===== config.mk =====
export PLATFORM = asap7
export DESIGN_NAME = param_queue
export DESIGN_NICKNAME = d
export VERILOG_FILES = /design/src/rtl/param_queue_pkg.sv /design/src/rtl/queue_ptr.sv /design/src/rtl/param_queue.sv
export SDC_FILE = /design/constraint.sdc
export NUM_CORES = 1
export LEC_CHECK = 0
export BUFFER_PORTS_ARGS = -buffer_cell BUFx2_ASAP7_75t_R
export CAP_MARGIN = 25
export CORE_UTILIZATION = 55
export CORNER = WC
export CTS_CLUSTER_DIAMETER = 50
export DETAILED_ROUTE_END_ITERATION = 6
export PLACE_DENSITY = 0.72
export SYNTH_ARGS = -nofsm -noshare
export SYNTH_HDL_FRONTEND = slang
export SYNTH_HIERARCHICAL = 1
export SYNTH_MINIMUM_KEEP_SIZE = 0
export SYNTH_SLANG_ARGS = --single-unit

===== constraint.sdc =====
# times in ps, capacitances in fF
create_clock -name clk -period 630 [get_ports clk]
set_input_delay 126 -clock clk [delete_from_list [all_inputs] [get_ports clk]]
set_output_delay 126 -clock clk [all_outputs]
set_load 1 [all_outputs]

===== src/rtl/param_queue_pkg.sv =====
// Shared definitions for the parametrised queue: pointer-width derivation,
// depth legality check and the per-cycle operation encoding.
package param_queue_pkg;

  typedef enum logic [1:0] {
    OP_IDLE = 2'b00,
    OP_POP  = 2'b01,
    OP_PUSH = 2'b10,
    OP_BOTH = 2'b11
  } q_op_e;

  function automatic int q_log2(input int value);
    int r;
    r = 32'sd0;
    while ((32'sd1 << r) < value) begin
      r = r + 32'sd1;
    end
    return r;
  endfunction

  function automatic bit q_is_pow2(input int value);
    return (value >= 32'sd2) && ((value & (value - 32'sd1)) == 32'sd0);
  endfunction

endpackage


===== src/rtl/queue_ptr.sv =====
// Wrapping queue pointer: PW index bits plus one wrap bit, rolling over
// naturally modulo 2^(PW+1).
module queue_ptr #(
  parameter int PW = 3
) (
  input  logic        clk,
  input  logic        reset,
  input  logic        clear,
  input  logic        inc,
  output logic [PW:0] o_ptr
);

  logic [PW:0] r_ptr;

  // Pointer register: reset beats clear beats increment.
  always_ff @(posedge clk) begin
    if (reset) begin
      r_ptr <= '0;
    end else if (clear) begin
      r_ptr <= '0;
    end else if (inc) begin
      r_ptr <= r_ptr + (PW+1)'(1);
    end else begin
      r_ptr <= r_ptr;
    end
  end

  assign o_ptr = r_ptr;

endmodule


===== src/rtl/param_queue.sv =====
// Synchronous first-word-fall-through circular queue with occupancy count,
// almost-full/almost-empty thresholds, flush and sticky error flags.
module param_queue
  import param_queue_pkg::*;
#(
  parameter int WIDTH    = 8,
  parameter int DEPTH    = 8,
  parameter int AF_LEVEL = DEPTH - 1,
  parameter int AE_LEVEL = 1
) (
  input  logic                   clk,
  input  logic                   reset,
  input  logic                   clear,
  input  logic                   push,
  input  logic [WIDTH-1:0]       din,
  input  logic                   pop,
  output logic [WIDTH-1:0]       dout,
  output logic                   full,
  output logic                   empty,
  output logic [q_log2(DEPTH):0] count,
  output logic                   almost_full,
  output logic                   almost_empty,
  output logic                   overflow,
  output logic                   underflow
);

  localparam int PW = q_log2(DEPTH);
  localparam logic [PW:0] AF_THR = (PW+1)'(AF_LEVEL);
  localparam logic [PW:0] AE_THR = (PW+1)'(AE_LEVEL);

  generate
    if (!q_is_pow2(DEPTH)) begin : g_depth_check
      $error("param_queue: DEPTH must be a power of two and at least 2");
    end
  endgenerate

  logic [PW:0]      w_wp;
  logic [PW:0]      w_rp;
  logic             w_full;
  logic             w_empty;
  logic             w_push_ok;
  logic             w_pop_ok;
  q_op_e            w_op;

  logic [WIDTH-1:0] r_mem [DEPTH];
  logic [PW:0]      r_count;
  logic             r_overflow;
  logic             r_underflow;

  assign w_empty   = (w_wp == w_rp);
  assign w_full    = (w_wp[PW-1:0] == w_rp[PW-1:0]) && (w_wp[PW] != w_rp[PW]);
  // A full queue still takes a push when the head leaves in the same cycle.
  assign w_push_ok = push && (!w_full || pop);
  assign w_pop_ok  = pop && !w_empty;
  assign w_op      = q_op_e'({w_push_ok, w_pop_ok});

  queue_ptr #(.PW(PW)) u_wr_ptr (
    .clk   (clk),
    .reset (reset),
    .clear (clear),
    .inc   (w_push_ok),
    .o_ptr (w_wp)
  );

  queue_ptr #(.PW(PW)) u_rd_ptr (
    .clk   (clk),
    .reset (reset),
    .clear (clear),
    .inc   (w_pop_ok),
    .o_ptr (w_rp)
  );

  // Storage write; contents are deliberately left unreset.
  always_ff @(posedge clk) begin
    if (w_push_ok && !reset && !clear) begin
      r_mem[w_wp[PW-1:0]] <= din;
    end
  end

  // Occupancy counter and sticky error flags.
  always_ff @(posedge clk) begin
    if (reset || clear) begin
      r_count     <= '0;
      r_overflow  <= 1'b0;
      r_underflow <= 1'b0;
    end else begin
      case (w_op)
        OP_PUSH: r_count <= r_count + (PW+1)'(1);
        OP_POP:  r_count <= r_count - (PW+1)'(1);
        default: r_count <= r_count;
      endcase
      r_overflow  <= r_overflow  || (push && !w_push_ok);
      r_underflow <= r_underflow || (pop && !w_pop_ok);
    end
  end

  assign dout         = w_empty ? '0 : r_mem[w_rp[PW-1:0]];
  assign full         = w_full;
  assign empty        = w_empty;
  assign count        = r_count;
  assign almost_full  = (r_count >= AF_THR);
  assign almost_empty = (r_count <= AE_THR);
  assign overflow     = r_overflow;
  assign underflow    = r_underflow;

endmodule


==> impl_metrics.py, run 1 <==
metrics = {
    "status": {
        "outcome": "complete, no violations",
    },
    "yosys": {
        "synth.top_cell.area_share": 0.385,
        "synth_seq_cells": 78,
        "ys_top_cells_by_area": "DFFHQNx1 39%, NOR2x1 10%, AO21x1 7.7%, OA211x2 6.7%, NAND2x1 5.0%",
        "post_synth_most_frequent_cells": "78 x DFFHQNx1, 70 x NOR2x1, 52 x AO21x1",
        "async_reset_ff_frac": 0,
        "netlist.top_cell.by_area": "DFFHQNx1",
        "synth-warning-count": 34,
        "synth.yosys.seq_area_share": 0.385,
        "syn-instance-count": 467,
        "primary_ff_master_synth": "DFFHQNx1",
        "yosysMostFrequentCell": "DFFHQNx1",
        "mappedNetlistNets": 480,
        "synth_area_per_cell_um2": 0.126,
        "post_syn_area_um2": 59.1,
        "synth.lib_cells_used.distinct": 31,
    },
    "die": {
        "die_height_um": 12.4,
        "core_area_um2": 106,
        "die-area_um2": 153,
        "std_cell_rows": 38,
        "initial_core_util": 0.558,
        "floorplan.die.width_um": 12.4,
        "boundaryPins": 31,
    },
    "drt": {
        "drt_pre_antenna_iters": 3,
        "detail_route.drc_violations": 0,
        "m4RoutedLength_um": 85,
        "postRouteAntennaNets": 0,
        "route.detailed.vias_per_inst": 6.60,
        "m3_wire_len_um": 512,
        "top_layer_used": "M5",
        "detail_route.wirelength.m2_um": 419,
        "routed_wire_length_per_instance_um": 1.77,
        "routed-via-count": 3841,
        "detail_route.wirelength_mm": 1.03,
        "dr.first_iter.drc_count": 87,
    },
    "setup_path": {
        "worstPathMaxFanout": 12,
        "crit_slowest_cell": "DFFHQNx1",
        "worstRegToRegCells": 8,
        "critical_path.cell_chain": "INVx3 > XOR2x2 > OR4x2 > AND3x1 > BUFx2",
        "critPathArrivalTime_ps": 482,
        "setup.worst_path.end_class": "output pin",
        "worst_r2r_startpoint": "u_wr_ptr/o_ptr[1]$_SDFFE_PP0P_",
        "worst-path-buf-inv": 2,
        "worstPathRequired_ps": 504,
        "criticalPathCategory": "register to output pin",
        "max_stage_delay_ps": 109,
        "path_delay_family": "simple AND/OR/NAND/NOR gates",
        "crit_path_start_kind": "register",
        "timing.reg2reg.setup_slack_ps": 103,
        "critical_path.reg2reg.endpoint": "count[1]$_SDFFE_PP0P_",
    },
    "sta": {
        "post-route-period-util": 0.966,
        "final.min_clock_period_ps": 608,
        "final-setup-viol-count": 0,
        "timing_worst_slew_pin_value_ps": 121,
        "rsz0062_at_grt": "false",
        "report.final.slew_viol_count": 0,
        "fin_worst_skew_ps": 11.3,
        "finalHoldViolations": 0,
        "max_clock_freq_mhz": 1640,
        "max_slew_margin": 0.621,
        "fin_tns_setup_ps": 0,
    },
    "cts": {
        "clk-insertion-delay-late_ps": 99,
        "cts_hold_repair.buffers": 0,
        "total_clock_buffers_created_by_cts": 9,
        "clk_tree_root_cell": "BUFx2",
        "clockBufferDepth": 2,
        "cts.htree.levels": 3,
        "tritoncts": "built",
        "numClockSinks": 78,
        "worst_setup_hold_path_clk_slew_ps": 59,
    },
    "cells_and_area": {
        "antenna_cells": 0,
        "fillCellCount": 567,
        "area_growth_pct": 7.45,
        "storage_element_area_um2": 22.7,
        "multiInputGateArea_um2": 30.3,
        "final_net_count": 514,
        "final_layout_size_suffix_gt1_frac": 0.332,
    },
    "placed_design": {
        "gp_congestion": 0.543,
        "dp.final_hpwl_um": 712,
        "io_buffers": 30,
    },
    "power": {
        "ir_drop_worst_case_vdd_mv": 1.56,
        "p_total_uw": 229,
        "powerDensity_mw_per_mm2": 3600,
        "static-leakage-power_nw": 802,
    },
    "hold_path": {
        "min_to": "r_mem[4][5]$_DFFE_PP_",
        "hold_path_depth": 2,
        "hold_path_startpoint": "din[5]",
        "hp-class": "primary input to register",
    },
    "global_routing": {
        "vias_in_the_first_global_route": 3538,
        "global_route_usage_sum": 0.0843,
        "wire_length_of_the_first_global_routing_pass_mm": 1.64,
        "grt-ovfl-total": 0,
        "grt_max_degree": 29,
    },
    "flow_run": {
        "max_cap_violations": 0,
    },
}
## placed cells by master (no fill, tap or decap), drive strengths merged
cell	instances
OR2	3
AOI21	3
XNOR2	6
OAI21	1
AO211	1
AO21	68
XOR2	5
OR5	1
OA211	34
AND3	20
OA21	12
DFFHQN	78
BUF	67
INV	59
OR4	1
NOR2	70
OR3	22
OA31	5
AND2	5
AND5	2
AND4	8
NOR3	1
NAND2	34
## sequential cells by signal, indices dropped and copies added (netlist names)
register	flops
overflow	1
underflow	1
u_rd_ptr/o_ptr	4
u_wr_ptr/o_ptr	4
count	4
r_mem	64
## cells by family (layout without fill, tap and decap cells)
family,Yosys count,count (layout),synth area share
AND/OR/NAND/NOR,167,167,0.259
AO/OA/AOI/OAI,124,124,0.223
buffers and inverters,87,126,0.103
flip-flops,78,78,0.385
XOR/XNOR,11,11,0.0299
## layout make-up
cell class | instances | share of cell area
Timing Repair Buffer | 53 | 0.0659
Clock buffer | 14 | 0.0181
Clock inverter | 2 | 0.00276
Tap cell | 76 | 0.0349
Timing Repair inverter | 1 | 0.000919
Inverter | 56 | 0.0423
Multi-Input combinational cell | 302 | 0.477
Sequential cell | 78 | 0.358
## per-stage QoR
stage                     instance area (um^2)  utilization  hold WS (ps)  setup WS, ps  instances
final                                     63.5        0.600          66.9          21.5        582
after CTS                                 62.6        0.592          62.9          4.82        573
after global routing                      63.5        0.600          55.6         0.818        582
after floorplan                           59.1            -          95.1           103        467
after global placement                    61.1        0.577           101          96.2        554
after detailed placement                  61.1        0.577           100          88.9        554
## per-layer routing
metal  track usage  up-vias
M6               0        0
M3           0.174      154
M5          0.0185        0
M7               0        -
M2           0.189     2055
M4          0.0289       13
M1               -     1619
## worst reg2reg max path: cells and delay by family, from the launching register on
| family | cells | stage delay [ps] |
|---|---|---|
| DFF | 1 | 109 |
| xor gates and xnor gates | 1 | 54 |
| AOI/OAI and AO/OA | 1 | 56 |
| and+or+nand+nor | 3 | 181 |
| buffers and inverters | 3 | 126 |
## report_power, final
group / total (mW) / internal [mW] / switching [mW]
Clock: 0.0599 / 0.0217 / 0.0382
Combinational: 0.0354 / 0.0202 / 0.0146
Sequential: 0.133 / 0.127 / 0.00608
## what timing repair did
item | CTS | global route
gates resized for setup | 1 | 3
pin swaps | 0 | 1
setup endpoints to repair | 9 | 9
setup buffers | 2 | 9
endpoints found under the hold margin | 0 | 0
cloned | 1 | 0
## how the worst max path moves through the flow
stage | from | end | slack (ps) | cells past startpoint
floorplan | u_rd_ptr/o_ptr[0]$_SDFFE_PP0P_ | dout[4] | 103 | 7
global placement | u_rd_ptr/o_ptr[0]$_SDFFE_PP0P_ | dout[1] | 96 | 7
detailed placement | u_rd_ptr/o_ptr[0]$_SDFFE_PP0P_ | u_rd_ptr/o_ptr[2]$_SDFFE_PP0P_ | 89 | 7
CTS | u_wr_ptr/o_ptr[0]$_SDFFE_PP0P_ | dout[4] | 5 | 5
global route | u_wr_ptr/o_ptr[1]$_SDFFE_PP0P_ | dout[1] | 0.8 | 5
finish | u_wr_ptr/o_ptr[1]$_SDFFE_PP0P_ | dout[1] | 22 | 5
Power figures use the tool's default switching activity.
==> run 2, diff against run 1 <==
- clock period: 630 -> 730 ps (I/O delays scaled with it)
==> run 2 against run 1 <==
  * Count of clock-buffer cells in the layout unchanged
  * Wire length about the same
  * First-iteration DRC count down 13%
  * Combinational power down 17%
  * Register-to-register slack better by 70 ps
  * Worst setup slack better by 14 ps
  * Flip-flop and latch count unchanged
  * Critical path type unchanged
  * Highest routed layer unchanged
==> impl_metrics.py, run 2 (synthesis gave the netlist of run 1 again) <==
metrics = {
    "die": {
        "die_height_um": 12.4,
        "initial_core_util": 0.558,
        "floorplan.die.width_um": 12.4,
        "die-area_um2": 153,
        "boundaryPins": 31,
        "core_area_um2": 106,
        "std_cell_rows": 38,
    },
    "drt": {
        "m3_wire_len_um": 477,
        "route.detailed.vias_per_inst": 6.89,
        "detail_route.drc_violations": 0,
        "m4RoutedLength_um": 102,
        "routed_wire_length_per_instance_um": 1.83,
        "postRouteAntennaNets": 0,
        "drt_pre_antenna_iters": 3,
        "detail_route.wirelength_mm": 1.03,
        "detail_route.wirelength.m2_um": 426,
        "routed-via-count": 3859,
        "dr.first_iter.drc_count": 76,
    },
    "hold_path": {
        "hold_path_startpoint": "din[6]",
        "hp-class": "primary input to register",
    },
    "setup_path": {
        "crit_path_start_kind": "register",
        "crit_slowest_cell": "DFFHQNx1",
        "worst-path-buf-inv": 3,
        "critical_path.cell_chain": "INVx5 > BUFx6f > NAND2x1 > OA211x2 > OR3x1 > AND3x1 > BUFx2",
        "criticalPathCategory": "register to output pin",
        "setup.worst_path.start": "u_rd_ptr/o_ptr[0]$_SDFFE_PP0P_",
        "worst_r2r_startpoint": "u_rd_ptr/o_ptr[1]$_SDFFE_PP0P_",
        "critPathArrivalTime_ps": 549,
        "worstPathMaxFanout": 45,
        "setup.worst_path.end_class": "output pin",
        "worstPathRequired_ps": 584,
        "max_stage_delay_ps": 110,
        "path_delay_family": "buffers and inverters",
    },
    "placed_design": {
        "io_buffers": 30,
        "dp.final_hpwl_um": 691,
        "gp_congestion": 0.550,
        "dp_cells": 544,
    },
    "cells_and_area": {
        "final_layout_size_suffix_gt1_frac": 0.302,
        "antenna_cells": 0,
        "final_net_count": 493,
        "mostFrequentLayoutCell": "DFFHQNx1",
        "post_layout_nonfiller_instances": 560,
        "fillCellCount": 587,
        "largest_register_ffs": 64,
        "layout_common_cells": "78 x DFFHQNx1, 70 x NOR2x1, 52 x AO21x1",
        "area_growth_pct": 5.11,
    },
    "sta": {
        "finalHoldViolations": 0,
        "rsz0062_at_grt": "false",
        "report.final.slew_viol_count": 0,
        "fin_worst_skew_ps": 9.98,
        "final-setup-viol-count": 0,
        "fin_tns_setup_ps": 0,
        "post-route-period-util": 0.952,
        "final.min_clock_period_ps": 695,
        "max_clock_freq_mhz": 1440,
        "max_slew_margin": 0.228,
        "timing_worst_slew_pin_value_ps": 247,
    },
    "power": {
        "ir_drop_worst_case_vdd_mv": 1.43,
        "static-leakage-power_nw": 757,
        "powerDensity_mw_per_mm2": 3370,
    },
    "cts": {
        "numClockSinks": 78,
        "clockBufferDepth": 2,
        "tritoncts": "built",
        "cts.htree.levels": 3,
        "total_clock_buffers_created_by_cts": 9,
        "worst_setup_hold_path_clk_slew_ps": 60,
        "clk_tree_root_cell": "BUFx2",
        "cts_hold_repair.buffers": 0,
        "clk-insertion-delay-late_ps": 100,
    },
    "global_routing": {
        "grt-ovfl-total": 0,
        "grt_max_degree": 46,
        "global_route_usage_sum": 0.0868,
        "wire_length_of_the_first_global_routing_pass_mm": 1.68,
        "vias_in_the_first_global_route": 3488,
    },
    "status": {
        "outcome": "complete, no violations",
    },
    "flow_run": {
        "max_cap_violations": 0,
    },
}
==> run 2: final timing paths <==
| check | end | slack (ps) | depth (start not counted) |
|---|---|---|---|
| worst max-delay path | dout[4] | 35 | 7 |
| worst min-delay path | r_mem[0][6]$_DFFE_PP_ | 83 | 2 |
| worst max register to register | r_mem[7][6]$_DFFE_PP_ | 173 | 6 |
| worst min register to register | overflow$_SDFF_PP0_ | 102 | 2 |
==> run 2: what timing repair did <==
item	4_1_cts	5_1_grt
setup buffers	0	1
endpoints found under the setup margin	0	7
gates resized for setup	0	1
==> run 2: report_power, final <==
part           internal (mW)  total, mW  switching [mW]
Clock                 0.0312     0.0647          0.0335
Sequential             0.110      0.115         0.00528
Combinational         0.0167     0.0294          0.0122
==> run 2: area by class of cell <==
| class | instances | area (um^2) | area share |
|---|---|---|---|
| clock inverter | 1 | 0.0729 | 0.00117 |
| timing repair buffer | 33 | 2.48 | 0.0399 |
| sequential | 78 | 22.7 | 0.366 |
| multi-input combinational | 302 | 30.3 | 0.487 |
| tap | 76 | 2.22 | 0.0357 |
| inverter | 56 | 2.67 | 0.0430 |
| clock buffer | 14 | 1.65 | 0.0265 |
==> run 2: metal layers <==
metal	global-route usage	up-vias	share of wire
M6	0	0	0
M3	0.165	195	0.46
M5	0.0278	0	0.020
M1	-	1576	-
M4	0.0284	19	0.099
M2	0.205	2069	0.41
M7	0	-	0
==> run 2: stage by stage <==
stage / util / hold slack [ps] / cell area [um^2] / setup slack [ps] / total power, mW
2_1_floorplan: - / 95.1 / 59.1 / 183 / 0.144
3_3_place_gp: 0.570 / 102 / 60.3 / 141 / 0.148
3_5_place_dp: 0.570 / 103 / 60.3 / 140 / 0.149
4_1_cts: 0.586 / 79.0 / 62.0 / 16.9 / 0.210
5_1_grt: 0.587 / 71.1 / 62.1 / 9.73 / 0.215
6_report: 0.587 / 83.0 / 62.1 / 35.3 / 0.209
==> run 2: worst reg2reg max path, stage by stage, from the launching register on <==
cell,delay [ps]
DFFHQNx1,99
INVx2,56
XOR2x2,73
OR5x1,70
AND4x1,161
NOR2x1,49
AO21x2,46
==> run 3, diff against run 2 <==
- CELL_PAD_IN_SITES_DETAIL_PLACEMENT: default -> 0
- CELL_PAD_IN_SITES_GLOBAL_PLACEMENT: default -> 1
- CORE_UTILIZATION: 55 -> 52
- PLACE_DENSITY: 0.72 -> 0.84
==> run 3 against run 2 <==
  * Clock power about the same
  * Critical path depth is the same
  * First-iteration DRC count is 22% lower
  * Critical endpoint is now dout[2]
  * Worst setup slack better by 7.2 ps
  * Power up 0.19%
  * Count of clock-buffer cells in the layout decreased by 1
  * Largest cell class unchanged
==> impl_metrics.py, run 3 (synthesis gave the netlist of run 1 again) <==
metrics = {
    "status": {
        "outcome": "complete, no violations",
    },
    "cts": {
        "clk-insertion-delay-late_ps": 102,
        "cts.htree.levels": 3,
        "worst_setup_hold_path_clk_slew_ps": 64,
        "tritoncts": "built",
        "clockBufferDepth": 2,
        "clk_tree_root_cell": "BUFx2",
        "total_clock_buffers_created_by_cts": 9,
        "numClockSinks": 78,
    },
    "drt": {
        "route.detailed.vias_per_inst": 6.71,
        "routed_wire_length_per_instance_um": 1.83,
        "routed-via-count": 3780,
        "detail_route.drc_violations": 0,
        "drt_pre_antenna_iters": 4,
        "detail_route.wirelength_mm": 1.03,
        "postRouteAntennaNets": 0,
        "dr.first_iter.drc_count": 59,
    },
    "global_routing": {
        "vias_in_the_first_global_route": 3516,
        "global_route_usage_sum": 0.0807,
        "grt_max_degree": 25,
        "wire_length_of_the_first_global_routing_pass_mm": 1.66,
        "grt-ovfl-total": 0,
    },
    "setup_path": {
        "setup.worst_path.start": "u_rd_ptr/o_ptr[0]$_SDFFE_PP0P_",
        "crit_path_start_kind": "register",
        "worstPathMaxFanout": 24,
        "worst_r2r_startpoint": "u_rd_ptr/o_ptr[0]$_SDFFE_PP0P_",
        "critPathArrivalTime_ps": 541,
        "setup.worst_path.end_class": "output pin",
        "criticalPathCategory": "register to output pin",
        "worstPathRequired_ps": 584,
    },
    "sta": {
        "final-setup-viol-count": 0,
        "post-route-period-util": 0.942,
        "finalHoldViolations": 0,
        "max_clock_freq_mhz": 1450,
        "fin_tns_setup_ps": 0,
        "final.hold.worst_slack_ps": 80.3,
        "final.min_clock_period_ps": 687,
        "report.final.slew_viol_count": 0,
        "max_slew_margin": 0.231,
        "fin_worst_skew_ps": 10.2,
        "timing_worst_slew_pin_value_ps": 246,
        "rsz0062_at_grt": "false",
    },
    "placed_design": {
        "gp_congestion": 0.509,
        "io_buffers": 30,
        "post_dp_cell_area_um2": 60.2,
        "dp.final_hpwl_um": 682,
    },
    "die": {
        "die_height_um": 12.7,
        "std_cell_rows": 39,
        "die-area_um2": 160,
        "boundaryPins": 31,
        "core_area_um2": 111,
        "floorplan.die.width_um": 12.7,
        "initial_core_util": 0.530,
    },
    "power": {
        "powerDensity_mw_per_mm2": 3370,
        "ir_drop_worst_case_vdd_mv": 1.85,
        "static-leakage-power_nw": 759,
    },
    "cells_and_area": {
        "area_growth_pct": 5.28,
        "antenna_cells": 0,
        "final_layout_size_suffix_gt1_frac": 0.305,
        "layout_common_cells": "77 x DFFHQNx1, 70 x NOR2x1, 52 x AO21x1",
        "final_net_count": 493,
        "layout.cell_area.non_filler_um2": 62.2,
        "mostFrequentLayoutCell": "DFFHQNx1",
        "largest_register_ffs": 64,
    },
    "hold_path": {
        "hold_path_startpoint": "din[4]",
        "hp-class": "primary input to register",
    },
    "flow_run": {
        "max_cap_violations": 0,
    },
}
-- run 3: cell types whose count changed in the layout (fill, tap and decap cells not counted), sizes merged --
cell	previous run	this run
BUF	47	45
INV	57	60
-- run 3: timing repair --
action,in CTS,in global routing
resized for setup,2,1
endpoints found under the hold margin,0,0
setup endpoints to repair,3,8
setup buffers,0,1
gates cloned,1,0
hold buffers,0,0
-- run 3: path summary, 6_finish.rpt --
path                            to  slack, ps  depth (start not counted)
min reg2reg    overflow$_SDFF_PP0_        101                          2
min          r_mem[2][4]$_DFFE_PP_         80                          2
max reg2reg  r_mem[2][6]$_DFFE_PP_        170                          6
max                        dout[2]         43                          7
-- run 3: critical path, stage by stage, from the launching register on --
cell,delay [ps]
DFFHQNx2,127
INVx6,51
BUFx5,75
NAND2x1,18
OA211x2,57
OR3x1,46
AND3x1,30
BUFx2,31
-- run 3: cell type report --
cell class                      instances  area (um^2)
Sequential cell                        78         22.8
Multi-Input combinational cell        302         30.3
Inverter                               56         2.68
Tap cell                               78         2.27
Clock inverter                          3        0.262
Clock buffer                           13         1.49
Timing Repair Buffer                   32         2.38
Fill cell                             605         49.3
Timing Repair inverter                  1       0.0875
-- run 3: through the flow --
step / utilization / setup slack, ps / power, mW / std cells
final: 0.558 / 42.6 / 0.210 / 563
after global routing: 0.558 / 14.0 / 0.217 / 563
after CTS: 0.557 / 9.85 / 0.211 / 562
after detailed placement: 0.540 / 119 / 0.149 / 545
after global placement: 0.540 / 126 / 0.149 / 545
after floorplan: - / 183 / 0.144 / 467
-- run 3: power by group --
group	total, mW	internal, mW	switching [mW]
sequential	0.115	0.110	0.00542
combinational	0.0294	0.0167	0.0122
clock	0.0650	0.0297	0.0352
total	0.210	0.156	0.0528
-- run 3: layer usage --
layer | vias to the layer above | share of wire | GRT usage | wire [um]
M7 | - | 0 | 0 | 0
M6 | 0 | 0 | 0 | 0
M5 | 0 | 0.022 | 0.0213 | 23
M4 | 24 | 0.069 | 0.0314 | 71
M3 | 149 | 0.48 | 0.159 | 493
M2 | 2030 | 0.43 | 0.184 | 439
M1 | 1577 | - | - | -
